===== src/rtl/iot_sensor_pkg.sv =====
// rtl/iot_sensor_pkg.sv - shared types and channel constants for the sensor arbiter
// Purpose: arbitration mode enum and fixed channel assignments.
// Ports: none (package).
package iot_sensor_pkg;

  typedef enum logic {
    ARB_FIXED = 1'b0,
    ARB_RR    = 1'b1
  } arb_mode_e;

  localparam int CH_MOTION      = 0;
  localparam int CH_TEMPERATURE = 1;
  localparam int CH_HUMIDITY    = 2;

endpackage


===== src/rtl/sensor_chan_fifo.sv =====
// rtl/sensor_chan_fifo.sv - per-channel ingress FIFO
// Purpose: small circular buffer holding samples for one sensor channel.
// Ports: clk, rst (async, active high); push/wdata write side; pop/rdata read
//        side (rdata shows the head entry); full, empty and registered count.
module sensor_chan_fifo #(
  parameter int DEPTH  = 2,
  parameter int DATA_W = 16
) (
  input  logic                         clk,
  input  logic                         rst,
  input  logic                         push,
  input  logic                         pop,
  input  logic [DATA_W-1:0]            wdata,
  output logic [DATA_W-1:0]            rdata,
  output logic                         full,
  output logic                         empty,
  output logic [$clog2(DEPTH+1)-1:0]   count
);

  localparam int CNT_W = $clog2(DEPTH + 1);
  localparam int PTR_W = (DEPTH > 1) ? $clog2(DEPTH) : 1;

  logic [DATA_W-1:0] mem [DEPTH];
  logic [PTR_W-1:0]  wr_ptr;
  logic [PTR_W-1:0]  rd_ptr;
  logic              do_push;
  logic              do_pop;

  // Pointers wrap at DEPTH, which need not be a power of two.
  function automatic logic [PTR_W-1:0] ptr_inc(input logic [PTR_W-1:0] p);
    return (p == PTR_W'(DEPTH - 1)) ? '0 : p + 1'b1;
  endfunction

  assign full    = (count == CNT_W'(DEPTH));
  assign empty   = (count == '0);
  assign do_push = push & ~full;
  assign do_pop  = pop & ~empty;
  assign rdata   = mem[rd_ptr];

  always_ff @(posedge clk or posedge rst) begin
    if (rst) begin
      wr_ptr <= '0;
      rd_ptr <= '0;
      count  <= '0;
    end else begin
      if (do_push) wr_ptr <= ptr_inc(wr_ptr);
      if (do_pop)  rd_ptr <= ptr_inc(rd_ptr);
      case ({do_push, do_pop})
        2'b10:   count <= count + 1'b1;
        2'b01:   count <= count - 1'b1;
        default: count <= count;
      endcase
    end
  end

  // Storage needs no reset; the pointers and count define what is valid.
  always_ff @(posedge clk) begin
    if (do_push) mem[wr_ptr] <= wdata;
  end

endmodule


===== src/rtl/multi_sensor_arbiter.sv =====
// rtl/multi_sensor_arbiter.sv - N-channel sensor arbiter with per-channel FIFOs
// Purpose: queues samples per channel and emits them one beat at a time on a
//          ready/valid stream tagged with the channel index.
// Ports: clk, rst (async, active high); enable; mode (fixed / round-robin);
//        clr_error; in_data/in_valid/in_ready per channel; out_data/out_id/
//        out_valid/out_ready stream; pending per channel; overflow_error.
module multi_sensor_arbiter
  import iot_sensor_pkg::*;
#(
  parameter int NUM_CH = 3,
  parameter int DATA_W = 16,
  parameter int DEPTH  = 2
) (
  input  logic                         clk,
  input  logic                         rst,
  input  logic                         enable,
  input  arb_mode_e                    mode,
  input  logic                         clr_error,
  input  logic [NUM_CH*DATA_W-1:0]     in_data,
  input  logic [NUM_CH-1:0]            in_valid,
  output logic [NUM_CH-1:0]            in_ready,
  output logic [DATA_W-1:0]            out_data,
  output logic [$clog2(NUM_CH)-1:0]    out_id,
  output logic                         out_valid,
  input  logic                         out_ready,
  output logic [NUM_CH-1:0]            pending,
  output logic                         overflow_error
);

  localparam int ID_W  = $clog2(NUM_CH);
  localparam int CNT_W = $clog2(DEPTH + 1);

  logic [NUM_CH-1:0] full;
  logic [NUM_CH-1:0] empty;
  logic [NUM_CH-1:0] push;
  logic [NUM_CH-1:0] pop;
  logic [DATA_W-1:0] rdata [NUM_CH];
  logic [CNT_W-1:0]  count [NUM_CH];

  logic [ID_W-1:0]   last_grant;
  logic [ID_W-1:0]   grant_id;
  logic [ID_W-1:0]   rr_idx;
  logic              grant_found;
  logic              slot_free;
  logic              slot_load;
  logic              ovf_set;

  // in_ready is forced low during reset rather than only after it.
  assign in_ready  = {NUM_CH{enable & ~rst}} & ~full;
  assign push      = in_valid & in_ready;
  assign ovf_set   = enable & |(in_valid & ~in_ready);
  assign slot_free = enable & (~out_valid | out_ready);
  assign slot_load = slot_free & grant_found;

  for (genvar gi = 0; gi < NUM_CH; gi++) begin : g_ch
    sensor_chan_fifo #(
      .DEPTH  (DEPTH),
      .DATA_W (DATA_W)
    ) u_fifo (
      .clk   (clk),
      .rst   (rst),
      .push  (push[gi]),
      .pop   (pop[gi]),
      .wdata (in_data[gi*DATA_W +: DATA_W]),
      .rdata (rdata[gi]),
      .full  (full[gi]),
      .empty (empty[gi]),
      .count (count[gi])
    );
    assign pending[gi] = (count[gi] != '0);
    assign pop[gi]     = slot_load & (grant_id == ID_W'(gi));
  end

  // Loops run from lowest to highest priority so the last hit is the winner.
  // In round-robin, offset 1 from last_grant is highest and offset NUM_CH
  // (last_grant itself) is lowest.
  always_comb begin
    grant_found = 1'b0;
    grant_id    = '0;
    rr_idx      = '0;
    if (mode == ARB_FIXED) begin
      for (int k = NUM_CH - 1; k >= 0; k--) begin
        if (!empty[k]) begin
          grant_found = 1'b1;
          grant_id    = ID_W'(k);
        end
      end
    end else begin
      for (int k = NUM_CH; k >= 1; k--) begin
        rr_idx = ID_W'((int'(last_grant) + k) % NUM_CH);
        if (!empty[rr_idx]) begin
          grant_found = 1'b1;
          grant_id    = rr_idx;
        end
      end
    end
  end

  always_ff @(posedge clk or posedge rst) begin
    if (rst) begin
      out_valid      <= 1'b0;
      out_data       <= '0;
      out_id         <= '0;
      last_grant     <= ID_W'(NUM_CH - 1);
      overflow_error <= 1'b0;
    end else begin
      if (slot_load) begin
        out_valid  <= 1'b1;
        out_data   <= rdata[grant_id];
        out_id     <= grant_id;
        last_grant <= grant_id;
      end else if (out_valid && out_ready) begin
        out_valid  <= 1'b0;
      end

      if (ovf_set)        overflow_error <= 1'b1;
      else if (clr_error) overflow_error <= 1'b0;
    end
  end

endmodule


===== config.mk =====
export PLATFORM = asap7
export DESIGN_NAME = multi_sensor_arbiter
export DESIGN_NICKNAME = d
export VERILOG_FILES = /design/src/rtl/iot_sensor_pkg.sv /design/src/rtl/sensor_chan_fifo.sv /design/src/rtl/multi_sensor_arbiter.sv
export SDC_FILE = /design/constraint.sdc
export NUM_CORES = 1
export LEC_CHECK = 0
export BUFFER_PORTS_ARGS = -buffer_cell BUFx2_ASAP7_75t_R
export CORE_ASPECT_RATIO = 1.2
export CORE_MARGIN = 1
export CORE_UTILIZATION = 54
export CORNER = TC
export DETAILED_ROUTE_END_ITERATION = 8
export PLACE_DENSITY = 0.79
export RECOVER_POWER = 50
export SLEW_MARGIN = 20
export SYNTH_ARGS = -nofsm -noshare
export SYNTH_HDL_FRONTEND = slang
export SYNTH_HIERARCHICAL = 1
export SYNTH_MINIMUM_KEEP_SIZE = 0
export SYNTH_SLANG_ARGS = --single-unit

===== constraint.sdc =====
# times in ps, capacitances in fF
create_clock -name clk -period 370 [get_ports clk]
set_input_delay 111 -clock clk [delete_from_list [all_inputs] [get_ports clk]]
set_output_delay 111 -clock clk [all_outputs]
set_load 0.5 [all_outputs]

==> flow_summary.html, run 1 <==
<table>
<tr><th>Metric</th><th>Value</th></tr>
<tr><th colspan="2">Yosys</th></tr>
<tr><td>Share of async-settable or async-resettable flops after synthesis</td><td>25.58%</td></tr>
<tr><td>Seq/Total Area, Yosys</td><td>41.91%</td></tr>
<tr><td>Total standard cell area after synthesis</td><td>96.64 um2</td></tr>
<tr><td>Synth Instances</td><td>717</td></tr>
<tr><td>Most frequent cell after synthesis</td><td>NOR2x1_ASAP7_75t_R</td></tr>
<tr><td>Leading cell types by total area after synthesis</td><td>DFFHQNx1_ASAP7_75t_R, DFFASRHQNx1_ASAP7_75t_R, NOR2x1_ASAP7_75t_R, AO21x2_ASAP7_75t_R, OA21x2_ASAP7_75t_R</td></tr>
<tr><td>Area fraction of the dominant cell type after synthesis</td><td>28.97%</td></tr>
<tr><td>Synth Register Bits</td><td>129</td></tr>
<tr><td>Area leader, netlist</td><td>DFFHQNx1_ASAP7_75t_R</td></tr>
<tr><td>Number of warnings issued by yosys</td><td>35</td></tr>
<tr><td>Dominant register cell in the synthesized netlist</td><td>DFFHQNx1_ASAP7_75t_R</td></tr>
<tr><td>Most frequent cells after synthesis</td><td>NOR2x1_ASAP7_75t_R, DFFHQNx1_ASAP7_75t_R, INVx1_ASAP7_75t_R</td></tr>
<tr><td>Number of different library cells in the post-synthesis netlist</td><td>31</td></tr>
<tr><td>Average instance area after synthesis</td><td>0.1348 um2</td></tr>
<tr><th colspan="2">Global routing</th></tr>
<tr><td>Number of global-route vias before repair</td><td>5960</td></tr>
<tr><td>Total congestion overflow after global routing</td><td>0</td></tr>
<tr><td>Total track usage</td><td>8.940%</td></tr>
<tr><td>Maximum number of pins on one net before global-route repair</td><td>34</td></tr>
<tr><td>First-pass GRT wire length</td><td>2751 um</td></tr>
<tr><th colspan="2">Clock network</th></tr>
<tr><td>Post-CTS resize count</td><td>0</td></tr>
<tr><td>Max Root-Sink Buffers</td><td>2</td></tr>
<tr><td>Inserted Clock Buffers</td><td>17</td></tr>
<tr><td>CTS Sinks</td><td>129</td></tr>
<tr><td>Library cell used as clock root buffer</td><td>BUFx4_ASAP7_75t_R</td></tr>
<tr><td>Postcts setup bufs</td><td>0</td></tr>
<tr><td>Source-to-sink clock delay at the later pin of the worst-skew pair</td><td>84 ps</td></tr>
<tr><td>Number of buffers inserted for hold repair after clock tree synthesis</td><td>0</td></tr>
<tr><td>TritonCTS clock tree</td><td>done</td></tr>
<tr><td>Register clock-pin slew on the reported worst setup and hold paths</td><td>14 ps</td></tr>
<tr><td>Deepest level of the CTS H-tree</td><td>4</td></tr>
<tr><th colspan="2">Final layout</th></tr>
<tr><td>Area Growth Syn to Fin</td><td>12.37%</td></tr>
<tr><td>Filler cells</td><td>853</td></tr>
<tr><td>Antenna diodes</td><td>0</td></tr>
<tr><td>Non-filler cells, final</td><td>941</td></tr>
<tr><td>Number of nets in the layout</td><td>881</td></tr>
<tr><td>Fraction of final layout cells with drive strength greater than 1</td><td>40.24%</td></tr>
<tr><td>Post-layout util</td><td>62.46%</td></tr>
<tr><th colspan="2">Setup path</th></tr>
<tr><td>Start point of the critical path</td><td>g_ch[1].u_fifo/count[1]</td></tr>
<tr><td>Register-to-Register Path Depth</td><td>9</td></tr>
<tr><td>Arr. time, crit path</td><td>247 ps</td></tr>
<tr><td>Reg2reg setup slack</td><td>27 ps</td></tr>
<tr><td>Type of the setup path with the least slack</td><td>reg2out</td></tr>
<tr><td>End of the worst register-to-register path</td><td>g_ch[2].u_fifo/rd_ptr</td></tr>
<tr><td>Reg2reg start</td><td>g_ch[2].u_fifo/count[1]</td></tr>
<tr><td>Critical Path Start Type</td><td>flop</td></tr>
<tr><td>Endpoint class of the critical path</td><td>output pin</td></tr>
<tr><td>Maximum net fanout on the critical path</td><td>5</td></tr>
<tr><td>WP data required</td><td>259 ps</td></tr>
<tr><th colspan="2">STA</th></tr>
<tr><td>Post-route minimum period</td><td>358.0 ps</td></tr>
<tr><td>Slew margin rel.</td><td>65.02%</td></tr>
<tr><td>Worst setup skew after layout</td><td>7.067 ps</td></tr>
<tr><td>Ratio of final minimum period to clock period</td><td>96.75%</td></tr>
<tr><td>Final count of pins violating max slew</td><td>0</td></tr>
<tr><td>Slew at the pin with the worst max-slew slack</td><td>111.9 ps</td></tr>
<tr><td>Total negative slack</td><td>0 ps</td></tr>
<tr><td>Hold Worst Slack</td><td>34.44 ps</td></tr>
<tr><td>Setup violation total in the final timing report</td><td>0</td></tr>
<tr><td>Hold violation count in the final report</td><td>0</td></tr>
<tr><td>Maximum clock frequency</td><td>2794 MHz</td></tr>
<tr><th colspan="2">Floorplanning</th></tr>
<tr><td>Overall die area</td><td>236.7 um2</td></tr>
<tr><td>Horizontal die dimension</td><td>14.21 um</td></tr>
<tr><td>Die Height</td><td>16.65 um</td></tr>
<tr><td>Starting density of the core</td><td>55.58%</td></tr>
<tr><td># IOs</td><td>83</td></tr>
<tr><td>Floorplan row count</td><td>53</td></tr>
<tr><td>Area of the placeable core</td><td>173.9 um2</td></tr>
<tr><th colspan="2">Job</th></tr>
<tr><td>Max cap viols</td><td>0</td></tr>
<tr><th colspan="2">Place</th></tr>
<tr><td>Number of placed cells counting well taps</td><td>906</td></tr>
<tr><td>Port Buffers</td><td>82</td></tr>
<tr><td>Final GP Congestion</td><td>0.5753</td></tr>
<tr><td>Hpwl dp</td><td>1238 um</td></tr>
<tr><th colspan="2">Power</th></tr>
<tr><td>Power density over cell area</td><td>23660 mW/mm2</td></tr>
<tr><td>Leak</td><td>84.68 nW</td></tr>
<tr><td>IR Drop Worst-Case VDD</td><td>5.716 mV</td></tr>
<tr><th colspan="2">Drt</th></tr>
<tr><td>Pre-Repair DR Iteration Count</td><td>4</td></tr>
<tr><td>Post-route ant nets</td><td>0</td></tr>
<tr><td>First-iteration detailed-routing DRC count</td><td>103</td></tr>
<tr><td>Routed wl M3</td><td>828 um</td></tr>
<tr><td>Average wire per cell in the routed design</td><td>1.797 um</td></tr>
<tr><td>Post-route M2 wirelength</td><td>662 um</td></tr>
<tr><td>Routed wire length on M4</td><td>146 um</td></tr>
<tr><td>Wire length reported by the detailed router</td><td>1691 um</td></tr>
<tr><td>Via count</td><td>6162</td></tr>
<tr><td>Via density per instance</td><td>6.548</td></tr>
<tr><td>Uppermost layer routed</td><td>M5</td></tr>
<tr><td>Count of unresolved DRC violations after routing</td><td>0</td></tr>
<tr><th colspan="2">Min path</th></tr>
<tr><td>End point of the most critical hold path</td><td>overflow_error</td></tr>
<tr><td>Number of cells traversed by the worst hold path</td><td>2</td></tr>
<tr><td>Class of the tightest hold or removal check</td><td>in2reg</td></tr>
<tr><td>Worst Min Path Start</td><td>clr_error</td></tr>
<tr><th colspan="2">Outcome</th></tr>
<tr><td>Run status</td><td>complete, no violations</td></tr>
</table>
==> registers in the layout, summed over array words and instances (netlist names) <==
name                flops
g_ch.u_fifo/count       6
out_data               16
g_ch.u_fifo/rd_ptr      3
g_ch.u_fifo/wr_ptr      3
last_grant              1
overflow_error          1
out_id                  2
g_ch.u_fifo/mem        96
out_valid               1
==> area by class of cell <==
type	count	area, um2	area share (%)
Clock buffer	30	5.934	5.465
Timing Repair Buffer	109	8.661	7.975
Inverter	95	4.389	4.041
Multi-Input combinational cell	439	44.57	41.04
Sequential cell	129	40.50	37.30
Tap cell	106	3.091	2.846
Tie cell	33	1.443	1.329
==> worst max-delay path by stage <==
| stage | slack [ps] | to |
|---|---|---|
| after floorplan | 4 | g_ch[0].u_fifo/count[0] |
| after global placement | 24 | g_ch[2].u_fifo/mem[0][2] |
| after detailed placement | 17 | g_ch[2].u_fifo/mem[0][5] |
| after CTS | 7 | in_ready[2] |
| after global routing | -0.2 | in_ready[1] |
| final | 12 | in_ready[1] |
==> where the power goes <==
part	total [mW]	internal, mW	leakage (nW)	switching [mW]
Clock	0.487	0.328	8.78	0.159
Sequential	0.947	0.784	28.0	0.164
Combinational	1.14	0.611	47.9	0.525
==> worst max-delay path, stage by stage (launching register included) <==
cell,delay [ps]
DFFASRHQNx1_ASAP7_75t_R,60
BUFx3_ASAP7_75t_R,27
INVx2_ASAP7_75t_R,12
AND2x2_ASAP7_75t_R,23
NOR2x1_ASAP7_75t_R,16
BUFx2_ASAP7_75t_R,23
==> stage by stage <==
| step | total power [mW] | worst slack (ps) | instance area [um2] |
|---|---|---|---|
| CTS | 2.566 | 7.307 | 108.2 |
| floorplan | 1.973 | 3.573 | 97.98 |
| detailed placement | 2.081 | 16.69 | 102.3 |
| global placement | 2.062 | 23.71 | 102.3 |
| finish | 2.569 | 12.03 | 108.6 |
| global route | 2.658 | -0.1512 | 108.6 |
==> placed cells by master (no fill, tap or decap), types with 4 or more instances in the layout <==
master,instances
DFFHQNx1_ASAP7_75t_R,96
NOR2x1_ASAP7_75t_R,118
AND2x2_ASAP7_75t_R,13
AO21x1_ASAP7_75t_R,26
BUFx3_ASAP7_75t_R,19
BUFx10_ASAP7_75t_R,19
BUFx2_ASAP7_75t_R,88
DFFASRHQNx1_ASAP7_75t_R,33
OR2x2_ASAP7_75t_R,9
NAND2x1_ASAP7_75t_R,54
BUFx6f_ASAP7_75t_R,6
OA211x2_ASAP7_75t_R,7
OA21x2_ASAP7_75t_R,69
OR3x1_ASAP7_75t_R,5
INVx2_ASAP7_75t_R,4
AND3x1_ASAP7_75t_R,4
INVx1_ASAP7_75t_R,88
AOI221x1_ASAP7_75t_R,16
AOI22x1_ASAP7_75t_R,16
TIEHIx1_ASAP7_75t_R,33
AO21x2_ASAP7_75t_R,84
==> cells by family (layout without fill, tap and decap cells) <==
logic type             after synthesis  in the layout  share of synthesized area (%)
flip-flops                         129            129                          41.91
AND/OR/NAND/NOR                    204            204                          18.47
other                                4             33                         0.1811
XOR/XNOR                             6              6                         0.9958
buffers and inverters              145            234                          11.84
AO/OA/AOI/OAI                      229            229                          26.60
==> routing by layer <==
| layer | global-route usage, % | vias to the layer above |
|---|---|---|
| M3 | 17.62 | 286 |
| M2 | 20.22 | 3325 |
| M6 | 0 | 0 |
| M1 | - | 2497 |
| M4 | 3.013 | 54 |
| M7 | 0 | - |
| M5 | 3.036 | 0 |
Power figures use the tool's default switching activity.
==> inputs of run 2 (changes only) <==
- CORE_UTILIZATION: 54 -> 55
- CTS_BUF_LIST: unset -> BUFx2_ASAP7_75t_R BUFx4_ASAP7_75t_R BUFx8_ASAP7_75t_R
- PLACE_DENSITY: 0.79 -> 0.8
==> run 2 against run 1 <==
  * Routed wire length shrank 1.1%
  * Largest power group unchanged
  * Final cell count grew 0.21%
  * Worst hold slack gained 4.4 ps
  * Clock skew shrank 1.2 ps
  * Critical path depth is the same
  * Die area shrank 1.6%
  * Final area shrank 0.83%
  * Count of clock-buffer cells in the layout shrank 13
  * Global-route usage grew 0.22 points
  * Sequential cell count is the same
  * Largest cell class unchanged
==> flow_summary.html, run 2 (synthesized netlist as in run 1, its figures left out) <==
<table>
<tr><th>Metric</th><th>Value</th></tr>
<tr><th colspan="2">Outcome</th></tr>
<tr><td>Run status</td><td>complete, no violations</td></tr>
<tr><th colspan="2">Setup path</th></tr>
<tr><td>Top Family by Delay on Critical Path</td><td>buffers and inverters</td></tr>
<tr><td>Most frequent cell on the critical path</td><td>BUFx2_ASAP7_75t_R</td></tr>
<tr><td>Largest incremental delay on the critical path</td><td>61 ps</td></tr>
<tr><td>Reg2reg start</td><td>g_ch[2].u_fifo/count[1]</td></tr>
<tr><td>Type of the setup path with the least slack</td><td>reg2out</td></tr>
<tr><td>Arr. time, crit path</td><td>248 ps</td></tr>
<tr><td>WP data required</td><td>259 ps</td></tr>
<tr><td>Endpoint class of the critical path</td><td>output pin</td></tr>
<tr><td>Ordered cell list for the critical path</td><td>BUFx2 -&gt; INVx2 -&gt; AND2x2 -&gt; NOR2x1 -&gt; BUFx2</td></tr>
<tr><td>Critical Path Start Type</td><td>flop</td></tr>
<tr><td>Max stage delay cell, worst path</td><td>DFFASRHQNx1_ASAP7_75t_R</td></tr>
<tr><td>Start point of the critical path</td><td>g_ch[0].u_fifo/count[1]</td></tr>
<tr><td>Crit path buf inv count</td><td>3</td></tr>
<tr><td>Maximum net fanout on the critical path</td><td>6</td></tr>
<tr><th colspan="2">Final layout</th></tr>
<tr><td>Antenna diodes</td><td>0</td></tr>
<tr><td>Largest regs</td><td>g_ch.u_fifo/mem x96, out_data x16, g_ch.u_fifo/count x6</td></tr>
<tr><td>Number of nets in the layout</td><td>881</td></tr>
<tr><td>Reg with most FFs</td><td>g_ch.u_fifo/mem</td></tr>
<tr><td>Fraction of final layout cells with drive strength greater than 1</td><td>40.38%</td></tr>
<tr><td>Max FFs per register</td><td>96</td></tr>
<tr><td>Most used cells in the layout excluding fill and tap cells</td><td>NOR2x1_ASAP7_75t_R, DFFHQNx1_ASAP7_75t_R, BUFx2_ASAP7_75t_R, INVx1_ASAP7_75t_R, AO21x2_ASAP7_75t_R</td></tr>
<tr><td>Non-filler cells, final</td><td>943</td></tr>
<tr><td>Area Growth Syn to Fin</td><td>11.44%</td></tr>
<tr><td>Most common library cell in the layout ignoring fill and taps</td><td>NOR2x1_ASAP7_75t_R</td></tr>
<tr><th colspan="2">Clock network</th></tr>
<tr><td>Postcts setup bufs</td><td>0</td></tr>
<tr><td>Register clock-pin slew on the reported worst setup and hold paths</td><td>18 ps</td></tr>
<tr><td>Post-CTS resize count</td><td>0</td></tr>
<tr><td>Number of buffers inserted for hold repair after clock tree synthesis</td><td>0</td></tr>
<tr><td>Source-to-sink clock delay at the later pin of the worst-skew pair</td><td>79 ps</td></tr>
<tr><td>Deepest level of the CTS H-tree</td><td>4</td></tr>
<tr><td>Library cell used as clock root buffer</td><td>BUFx4_ASAP7_75t_R</td></tr>
<tr><td>TritonCTS clock tree</td><td>done</td></tr>
<tr><td>Max Root-Sink Buffers</td><td>2</td></tr>
<tr><td>CTS Sinks</td><td>129</td></tr>
<tr><td>Inserted Clock Buffers</td><td>17</td></tr>
<tr><th colspan="2">Floorplanning</th></tr>
<tr><td>Starting density of the core</td><td>56.08%</td></tr>
<tr><td># IOs</td><td>83</td></tr>
<tr><td>Die Height</td><td>16.52 um</td></tr>
<tr><td>Area of the placeable core</td><td>172.3 um2</td></tr>
<tr><td>Horizontal die dimension</td><td>14.10 um</td></tr>
<tr><td>Floorplan row count</td><td>53</td></tr>
<tr><td>Overall die area</td><td>232.9 um2</td></tr>
<tr><th colspan="2">Global routing</th></tr>
<tr><td>Number of global-route vias before repair</td><td>5935</td></tr>
<tr><td>Total track usage</td><td>9.157%</td></tr>
<tr><td>First-pass GRT wire length</td><td>2764 um</td></tr>
<tr><td>Total congestion overflow after global routing</td><td>0</td></tr>
<tr><td>Maximum number of pins on one net before global-route repair</td><td>34</td></tr>
<tr><th colspan="2">STA</th></tr>
<tr><td>Setup violation total in the final timing report</td><td>0</td></tr>
<tr><td>Setup repair after global routing missed its margin</td><td>no</td></tr>
<tr><td>Slew margin rel.</td><td>52.86%</td></tr>
<tr><td>Worst setup skew after layout</td><td>5.871 ps</td></tr>
<tr><td>Post-route minimum period</td><td>359.2 ps</td></tr>
<tr><td>Maximum clock frequency</td><td>2784 MHz</td></tr>
<tr><td>Hold violation count in the final report</td><td>0</td></tr>
<tr><td>Total negative slack</td><td>0 ps</td></tr>
<tr><td>Ratio of final minimum period to clock period</td><td>97.08%</td></tr>
<tr><td>Final count of pins violating max slew</td><td>0</td></tr>
<tr><td>Slew at the pin with the worst max-slew slack</td><td>150.8 ps</td></tr>
<tr><th colspan="2">Drt</th></tr>
<tr><td>Pre-Repair DR Iteration Count</td><td>4</td></tr>
<tr><td>Count of unresolved DRC violations after routing</td><td>0</td></tr>
<tr><td>First-iteration detailed-routing DRC count</td><td>96</td></tr>
<tr><td>Via density per instance</td><td>6.508</td></tr>
<tr><td>Via count</td><td>6137</td></tr>
<tr><td>Average wire per cell in the routed design</td><td>1.773 um</td></tr>
<tr><td>Wire length reported by the detailed router</td><td>1672 um</td></tr>
<tr><td>Post-route ant nets</td><td>0</td></tr>
<tr><th colspan="2">Power</th></tr>
<tr><td>Share of total power consumed by net switching</td><td>35.90%</td></tr>
<tr><td>Total power</td><td>2.436 mW</td></tr>
<tr><td>Internal power of the cells</td><td>1.562 mW</td></tr>
<tr><td>Clock network fraction of total power</td><td>15.0%</td></tr>
<tr><td>Leak</td><td>80.90 nW</td></tr>
<tr><td>IR Drop Worst-Case VDD</td><td>6.047 mV</td></tr>
<tr><td>Combinational share of power</td><td>46.3%</td></tr>
<tr><td>Power dissipated by switching net loads</td><td>0.8747 mW</td></tr>
<tr><td>Power density over cell area</td><td>22630 mW/mm2</td></tr>
<tr><td>Sequential share of power</td><td>38.7%</td></tr>
<tr><th colspan="2">Job</th></tr>
<tr><td>Max cap viols</td><td>0</td></tr>
<tr><th colspan="2">Place</th></tr>
<tr><td>Hpwl dp</td><td>1276 um</td></tr>
<tr><td>Number of placed cells counting well taps</td><td>911</td></tr>
<tr><td>Final GP Congestion</td><td>0.5898</td></tr>
<tr><td>Port Buffers</td><td>82</td></tr>
<tr><th colspan="2">Min path</th></tr>
<tr><td>Worst Min Path Start</td><td>clr_error</td></tr>
<tr><td>Class of the tightest hold or removal check</td><td>in2reg</td></tr>
</table>
[run 2: cell types whose count changed in the layout (fill, tap and decap cells not counted), sizes merged]
cell / before / now
INV: 95 / 106
BUF: 139 / 126
CKINVDC: 0 / 4
[run 2: per-layer routing]
layer / vias up / track usage, % / wire length [um]
M7: - / 0 / 0
M6: 0 / 0 / 0
M5: 0 / 3.402 / 74
M4: 64 / 2.433 / 135
M3: 283 / 18.37 / 818
M2: 3291 / 20.59 / 643
M1: 2499 / - / -
[run 2: worst reg2reg max path, stage delays in order (launching register included)]
cell	delay, ps
DFFASRHQNx1_ASAP7_75t_R	80
INVx2_ASAP7_75t_R	19
AND2x2_ASAP7_75t_R	27
NOR2x1_ASAP7_75t_R	17
AND2x2_ASAP7_75t_R	27
OA211x2_ASAP7_75t_R	27
BUFx2_ASAP7_75t_R	70
NOR2x1_ASAP7_75t_R	41
AO21x2_ASAP7_75t_R	30
[run 2: final cells by class]
cell class	instances	area, um2
inverters	95	4.389
clock inverters	15	2.406
repair buffers	109	8.384
flip-flops and latches	129	40.50
multi-input cells	439	44.57
fillers	852	64.63
tie cells	33	1.443
well taps	106	3.091
clock buffers	17	2.901
[run 2: worst paths after layout]
check | to | slack, ps | cells past startpoint
hold reg to reg | overflow_error | 57 | 1
setup reg to reg | g_ch[2].u_fifo/mem[0][4] | 26 | 8
min in group asynchronous | g_ch[2].u_fifo/count[1] | 39 | 2
max in group asynchronous | last_grant[1] | 234 | 3
setup / recovery | in_ready[0] | 11 | 5
hold / removal | overflow_error | 39 | 2
[run 2: through the flow]
step / instance area [um2] / util [%] / worst slack, ps / hold slack (ps)
floorplan: 97.98 / - / 3.573 / 54.71
global placement: 102.9 / 59.70 / 30.78 / 56.78
detailed placement: 102.9 / 59.70 / 20.96 / 57.51
CTS: 108.2 / 62.78 / 11.55 / 36.79
global route: 107.7 / 62.49 / 1.575 / 33.81
finish: 107.7 / 62.49 / 10.81 / 38.83
[run 2: power groups by stage]
stage | combinational [mW] | clock, mW | sequential (mW)
after global routing | 1.19 | 0.381 | 0.957
after floorplan | 1.03 | 0 | 0.945
after CTS | 1.13 | 0.369 | 0.944
final | 1.13 | 0.366 | 0.943
after global placement | 1.11 | 0 | 0.954
after detailed placement | 1.13 | 0 | 0.957
==> inputs of run 3 (changes only) <==
- CORE_UTILIZATION: 55 -> 54
- PLACE_DENSITY: 0.8 -> 0.79
- SETUP_SLACK_MARGIN: unset -> 15.0
- SYNTH_HIERARCHICAL: 1 -> unset
- SYNTH_MINIMUM_KEEP_SIZE: 0 -> unset
==> run 3 against run 2 <==
  * Non-clock buffer count down 10
  * Via count fell by 6.8%
  * Register-to-register slack better by 17 ps
  * Final area shrank 7.8%
  * Worst hold slack better by 1.7 ps
  * Utilization grew 0.18 points
  * Worst setup slack gained 19 ps
  * Power fell by 8.1%
  * Sequential share of layout area grew 3.2 points
  * Critical path depth decreased by 2
  * Clock power fell by 4%
==> flow_summary.html, run 3 <==
<table>
<tr><th>Metric</th><th>Value</th></tr>
<tr><th colspan="2">Clock network</th></tr>
<tr><td>Post-CTS resize count</td><td>0</td></tr>
<tr><td>Library cell used as clock root buffer</td><td>BUFx4_ASAP7_75t_R</td></tr>
<tr><td>Max Root-Sink Buffers</td><td>2</td></tr>
<tr><td>Register clock-pin slew on the reported worst setup and hold paths</td><td>15 ps</td></tr>
<tr><td>TritonCTS clock tree</td><td>done</td></tr>
<tr><td>Source-to-sink clock delay at the later pin of the worst-skew pair</td><td>76 ps</td></tr>
<tr><td>CTS Sinks</td><td>129</td></tr>
<tr><td>Inserted Clock Buffers</td><td>17</td></tr>
<tr><td>Deepest level of the CTS H-tree</td><td>4</td></tr>
<tr><th colspan="2">Drt</th></tr>
<tr><td>Count of unresolved DRC violations after routing</td><td>0</td></tr>
<tr><td>Post-route M2 wirelength</td><td>588 um</td></tr>
<tr><td>Via density per instance</td><td>6.547</td></tr>
<tr><td>Post-route ant nets</td><td>0</td></tr>
<tr><td>First-iteration detailed-routing DRC count</td><td>91</td></tr>
<tr><td>Pre-Repair DR Iteration Count</td><td>4</td></tr>
<tr><td>Uppermost layer routed</td><td>M5</td></tr>
<tr><td>Average wire per cell in the routed design</td><td>1.805 um</td></tr>
<tr><td>Via count</td><td>5722</td></tr>
<tr><td>Routed wl M3</td><td>787 um</td></tr>
<tr><td>Wire length reported by the detailed router</td><td>1578 um</td></tr>
<tr><td>Routed wire length on M4</td><td>142 um</td></tr>
<tr><th colspan="2">Final layout</th></tr>
<tr><td>Antenna diodes</td><td>0</td></tr>
<tr><td>Max FFs per register</td><td>96</td></tr>
<tr><td>Most common library cell in the layout ignoring fill and taps</td><td>AO21x1_ASAP7_75t_R</td></tr>
<tr><td>Post-layout util</td><td>62.67%</td></tr>
<tr><td>Filler cells</td><td>857</td></tr>
<tr><td>Area Growth Syn to Fin</td><td>14.42%</td></tr>
<tr><td>Reg with most FFs</td><td>g_ch.u_fifo.mem</td></tr>
<tr><td>Largest regs</td><td>g_ch.u_fifo.mem x96, out_data x16, g_ch.u_fifo.count x6</td></tr>
<tr><td>Most used cells in the layout excluding fill and tap cells</td><td>AO21x1_ASAP7_75t_R, NOR2x1_ASAP7_75t_R, DFFHQNx1_ASAP7_75t_R, BUFx2_ASAP7_75t_R, INVx1_ASAP7_75t_R</td></tr>
<tr><td>Number of nets in the layout</td><td>817</td></tr>
<tr><td>Non-filler cells, final</td><td>874</td></tr>
<tr><td>Fraction of final layout cells with drive strength greater than 1</td><td>28.89%</td></tr>
<tr><th colspan="2">Min path</th></tr>
<tr><td>Class of the tightest hold or removal check</td><td>in2async</td></tr>
<tr><th colspan="2">Yosys</th></tr>
<tr><td>Area leader, netlist</td><td>DFFHQNx1_ASAP7_75t_R</td></tr>
<tr><td>Combinational family with the most area after synthesis</td><td>compound AO/OA/AOI/OAI gates</td></tr>
<tr><td>Most frequent cells after synthesis</td><td>AO21x1_ASAP7_75t_R, NOR2x1_ASAP7_75t_R, DFFHQNx1_ASAP7_75t_R</td></tr>
<tr><td>Area share of and/or/nand/nor cells after synthesis</td><td>17.92%</td></tr>
<tr><td>Synth Register Bits</td><td>129</td></tr>
<tr><td>Average instance area after synthesis</td><td>0.1328 um2</td></tr>
<tr><td>Total standard cell area after synthesis</td><td>86.75 um2</td></tr>
<tr><td>Area fraction of the dominant cell type after synthesis</td><td>32.27%</td></tr>
<tr><td>Number of different library cells in the post-synthesis netlist</td><td>33</td></tr>
<tr><td>Number of warnings issued by yosys</td><td>1</td></tr>
<tr><td>Leading cell types by total area after synthesis</td><td>DFFHQNx1_ASAP7_75t_R, DFFASRHQNx1_ASAP7_75t_R, AO21x1_ASAP7_75t_R, NOR2x1_ASAP7_75t_R, NAND2x1_ASAP7_75t_R</td></tr>
<tr><td>Share of async-settable or async-resettable flops after synthesis</td><td>25.58%</td></tr>
<tr><td>XOR/XNOR Fraction of Synth Area</td><td>2.790%</td></tr>
<tr><td>Most frequent cell after synthesis</td><td>AO21x1_ASAP7_75t_R</td></tr>
<tr><td>Post-synthesis adder-cell area fraction</td><td>0%</td></tr>
<tr><td>Post-synthesis compound-gate area fraction</td><td>24.50%</td></tr>
<tr><td>Dominant register cell in the synthesized netlist</td><td>DFFHQNx1_ASAP7_75t_R</td></tr>
<tr><td>Synth Instances</td><td>653</td></tr>
<tr><td>Seq/Total Area, Yosys</td><td>46.69%</td></tr>
<tr><th colspan="2">Global routing</th></tr>
<tr><td>Total track usage</td><td>9.290%</td></tr>
<tr><td>Total congestion overflow after global routing</td><td>0</td></tr>
<tr><td>Maximum number of pins on one net before global-route repair</td><td>34</td></tr>
<tr><td>Number of global-route vias before repair</td><td>5369</td></tr>
<tr><td>First-pass GRT wire length</td><td>2518 um</td></tr>
<tr><th colspan="2">STA</th></tr>
<tr><td>Slew at the pin with the worst max-slew slack</td><td>154.9 ps</td></tr>
<tr><td>Final count of pins violating max slew</td><td>0</td></tr>
<tr><td>Total negative slack</td><td>0 ps</td></tr>
<tr><td>Setup repair after global routing missed its margin</td><td>no</td></tr>
<tr><td>Final Worst Setup Slack</td><td>29.38 ps</td></tr>
<tr><td>Setup violation total in the final timing report</td><td>0</td></tr>
<tr><td>Worst setup skew after layout</td><td>4.393 ps</td></tr>
<tr><td>Ratio of final minimum period to clock period</td><td>92.06%</td></tr>
<tr><td>Hold Worst Slack</td><td>40.52 ps</td></tr>
<tr><td>Slew margin rel.</td><td>51.60%</td></tr>
<tr><td>Post-route minimum period</td><td>340.6 ps</td></tr>
<tr><td>Maximum clock frequency</td><td>2936 MHz</td></tr>
<tr><td>Hold violation count in the final report</td><td>0</td></tr>
<tr><th colspan="2">Setup path</th></tr>
<tr><td>Top Family by Delay on Critical Path</td><td>flip-flops</td></tr>
<tr><td>Maximum net fanout on the critical path</td><td>5</td></tr>
<tr><td>Max stage delay cell, worst path</td><td>DFFASRHQNx1_ASAP7_75t_R</td></tr>
<tr><td>WP data required</td><td>259 ps</td></tr>
<tr><td>Endpoint class of the critical path</td><td>output pin</td></tr>
<tr><td>Arr. time, crit path</td><td>230 ps</td></tr>
<tr><td>Critical Path Start Type</td><td>flop</td></tr>
<tr><td>Type of the setup path with the least slack</td><td>reg2out</td></tr>
<tr><td>Largest incremental delay on the critical path</td><td>64 ps</td></tr>
<tr><td>Register-to-Register Path Depth</td><td>7</td></tr>
<tr><td>Crit path buf inv count</td><td>2</td></tr>
<tr><td>Reg2reg setup slack</td><td>43 ps</td></tr>
<tr><td>Reg2reg start</td><td>g_ch[0].u_fifo.count[0]</td></tr>
<tr><td>End of the worst register-to-register path</td><td>g_ch[1].u_fifo.count[1]</td></tr>
<tr><td>Ordered cell list for the critical path</td><td>INVx1 -&gt; OA211x2 -&gt; BUFx2</td></tr>
<tr><th colspan="2">Job</th></tr>
<tr><td>Max cap viols</td><td>0</td></tr>
<tr><th colspan="2">Outcome</th></tr>
<tr><td>Run status</td><td>complete, no violations</td></tr>
<tr><th colspan="2">Floorplanning</th></tr>
<tr><td>Floorplan row count</td><td>51</td></tr>
<tr><td>Overall die area</td><td>215.5 um2</td></tr>
<tr><td># IOs</td><td>83</td></tr>
<tr><td>Starting density of the core</td><td>54.77%</td></tr>
<tr><td>Horizontal die dimension</td><td>13.57 um</td></tr>
<tr><td>Area of the placeable core</td><td>158.4 um2</td></tr>
<tr><td>Die Height</td><td>15.88 um</td></tr>
<tr><th colspan="2">Place</th></tr>
<tr><td>Port Buffers</td><td>82</td></tr>
<tr><td>Worst slack, placed</td><td>44.80 ps</td></tr>
<tr><td>Hpwl dp</td><td>1146 um</td></tr>
<tr><td>Number of placed cells counting well taps</td><td>841</td></tr>
<tr><td>Final GP Congestion</td><td>0.5619</td></tr>
<tr><th colspan="2">Power</th></tr>
<tr><td>Leak</td><td>72.16 nW</td></tr>
<tr><td>Power density over cell area</td><td>22570 mW/mm2</td></tr>
<tr><td>IR Drop Worst-Case VDD</td><td>5.020 mV</td></tr>
</table>
run 3: cell types whose count changed after synthesis, moves of 11 or more:
| cell | before | now |
|---|---|---|
| BUFx2_ASAP7_75t_R | 18 | 33 |
| AO21x1_ASAP7_75t_R | 26 | 120 |
| OA211x2_ASAP7_75t_R | 7 | 36 |
| BUFx12f_ASAP7_75t_R | 11 | 0 |
| OA21x2_ASAP7_75t_R | 69 | 18 |
| INVx1_ASAP7_75t_R | 88 | 77 |
| NOR2x1_ASAP7_75t_R | 118 | 99 |
| BUFx6f_ASAP7_75t_R | 16 | 2 |
| AO21x2_ASAP7_75t_R | 84 | 11 |
| AOI22x1_ASAP7_75t_R | 16 | 0 |
| AO22x1_ASAP7_75t_R | 0 | 19 |
| AOI221x1_ASAP7_75t_R | 16 | 1 |
run 3: per-stage QoR:
| stage | instance area (um2) | power [mW] |
|---|---|---|
| after floorplan | 88.17 | 1.761 |
| after CTS | 99.86 | 2.250 |
| final | 99.26 | 2.240 |
| after global placement | 95.35 | 1.879 |
| after global routing | 99.26 | 2.316 |
| after detailed placement | 95.35 | 1.898 |
run 3: how the worst max path moves through the flow:
stage,startpoint,to,slack (ps),depth (start not counted)
final,g_ch[1].u_fifo.count[0],in_ready[1],29,3
after global routing,g_ch[1].u_fifo.count[0],in_ready[1],19,3
after CTS,g_ch[0].u_fifo.count[1],in_ready[0],27,2
after detailed placement,mode,g_ch[0].u_fifo.count[1],45,7
after global placement,rst,in_ready[0],48,4
after floorplan,rst,g_ch[1].u_fifo.count[1],17,7
run 3: metal layers:
layer | vias up | track usage [%]
M1 | 2313 | -
M3 | 290 | 18.89
M5 | 0 | 3.481
M6 | 0 | 0
M4 | 61 | 2.648
M7 | - | 0
M2 | 3058 | 20.41
run 3: cell type report:
| type | instances | area, um2 | area share [%] |
|---|---|---|---|
| tie | 33 | 1.443 | 1.454 |
| clock inverter | 5 | 0.3353 | 0.3378 |
| inverter | 80 | 3.543 | 3.569 |
| timing repair buffer | 99 | 7.363 | 7.418 |
| multi-input combinational | 400 | 39.10 | 39.39 |
| sequential | 129 | 40.50 | 40.80 |
| tap | 102 | 2.974 | 2.996 |
| clock buffer | 26 | 3.995 | 4.025 |
run 3: kinds of logic (layout without fill, tap and decap cells):
group | Yosys count | count (layout)
other cells | 1 | 33
buf+inv | 123 | 210
flops | 129 | 129
compound gates | 211 | 211
xor+xnor | 15 | 15
simple gates | 174 | 174
run 3: worst register-to-register path, stage delays in order (launching register included):
cell and delay (ps):
DFFASRHQNx1_ASAP7_75t_R 62, BUFx3_ASAP7_75t_R 26, NAND2x1_ASAP7_75t_R 22, OR3x1_ASAP7_75t_R 43, AND2x2_ASAP7_75t_R 49, AND2x2_ASAP7_75t_R 46, OA21x2_ASAP7_75t_R 28, XOR2x2_ASAP7_75t_R 33
run 3: power by group:
group | switching, mW | internal (mW) | total, mW
clock | 0.147 | 0.205 | 0.352
combinational | 0.421 | 0.522 | 0.943
sequential | 0.156 | 0.789 | 0.945
total | 0.724 | 1.52 | 2.24
run 3: what timing repair did:
| action | 4_1_cts | 5_1_grt |
|---|---|---|
| endpoints found under the setup margin | 2 | 0 |
| setup buffers | 2 | 0 |
| hold buffers | 0 | 0 |
| hold endpoints to repair | 0 | 0 |
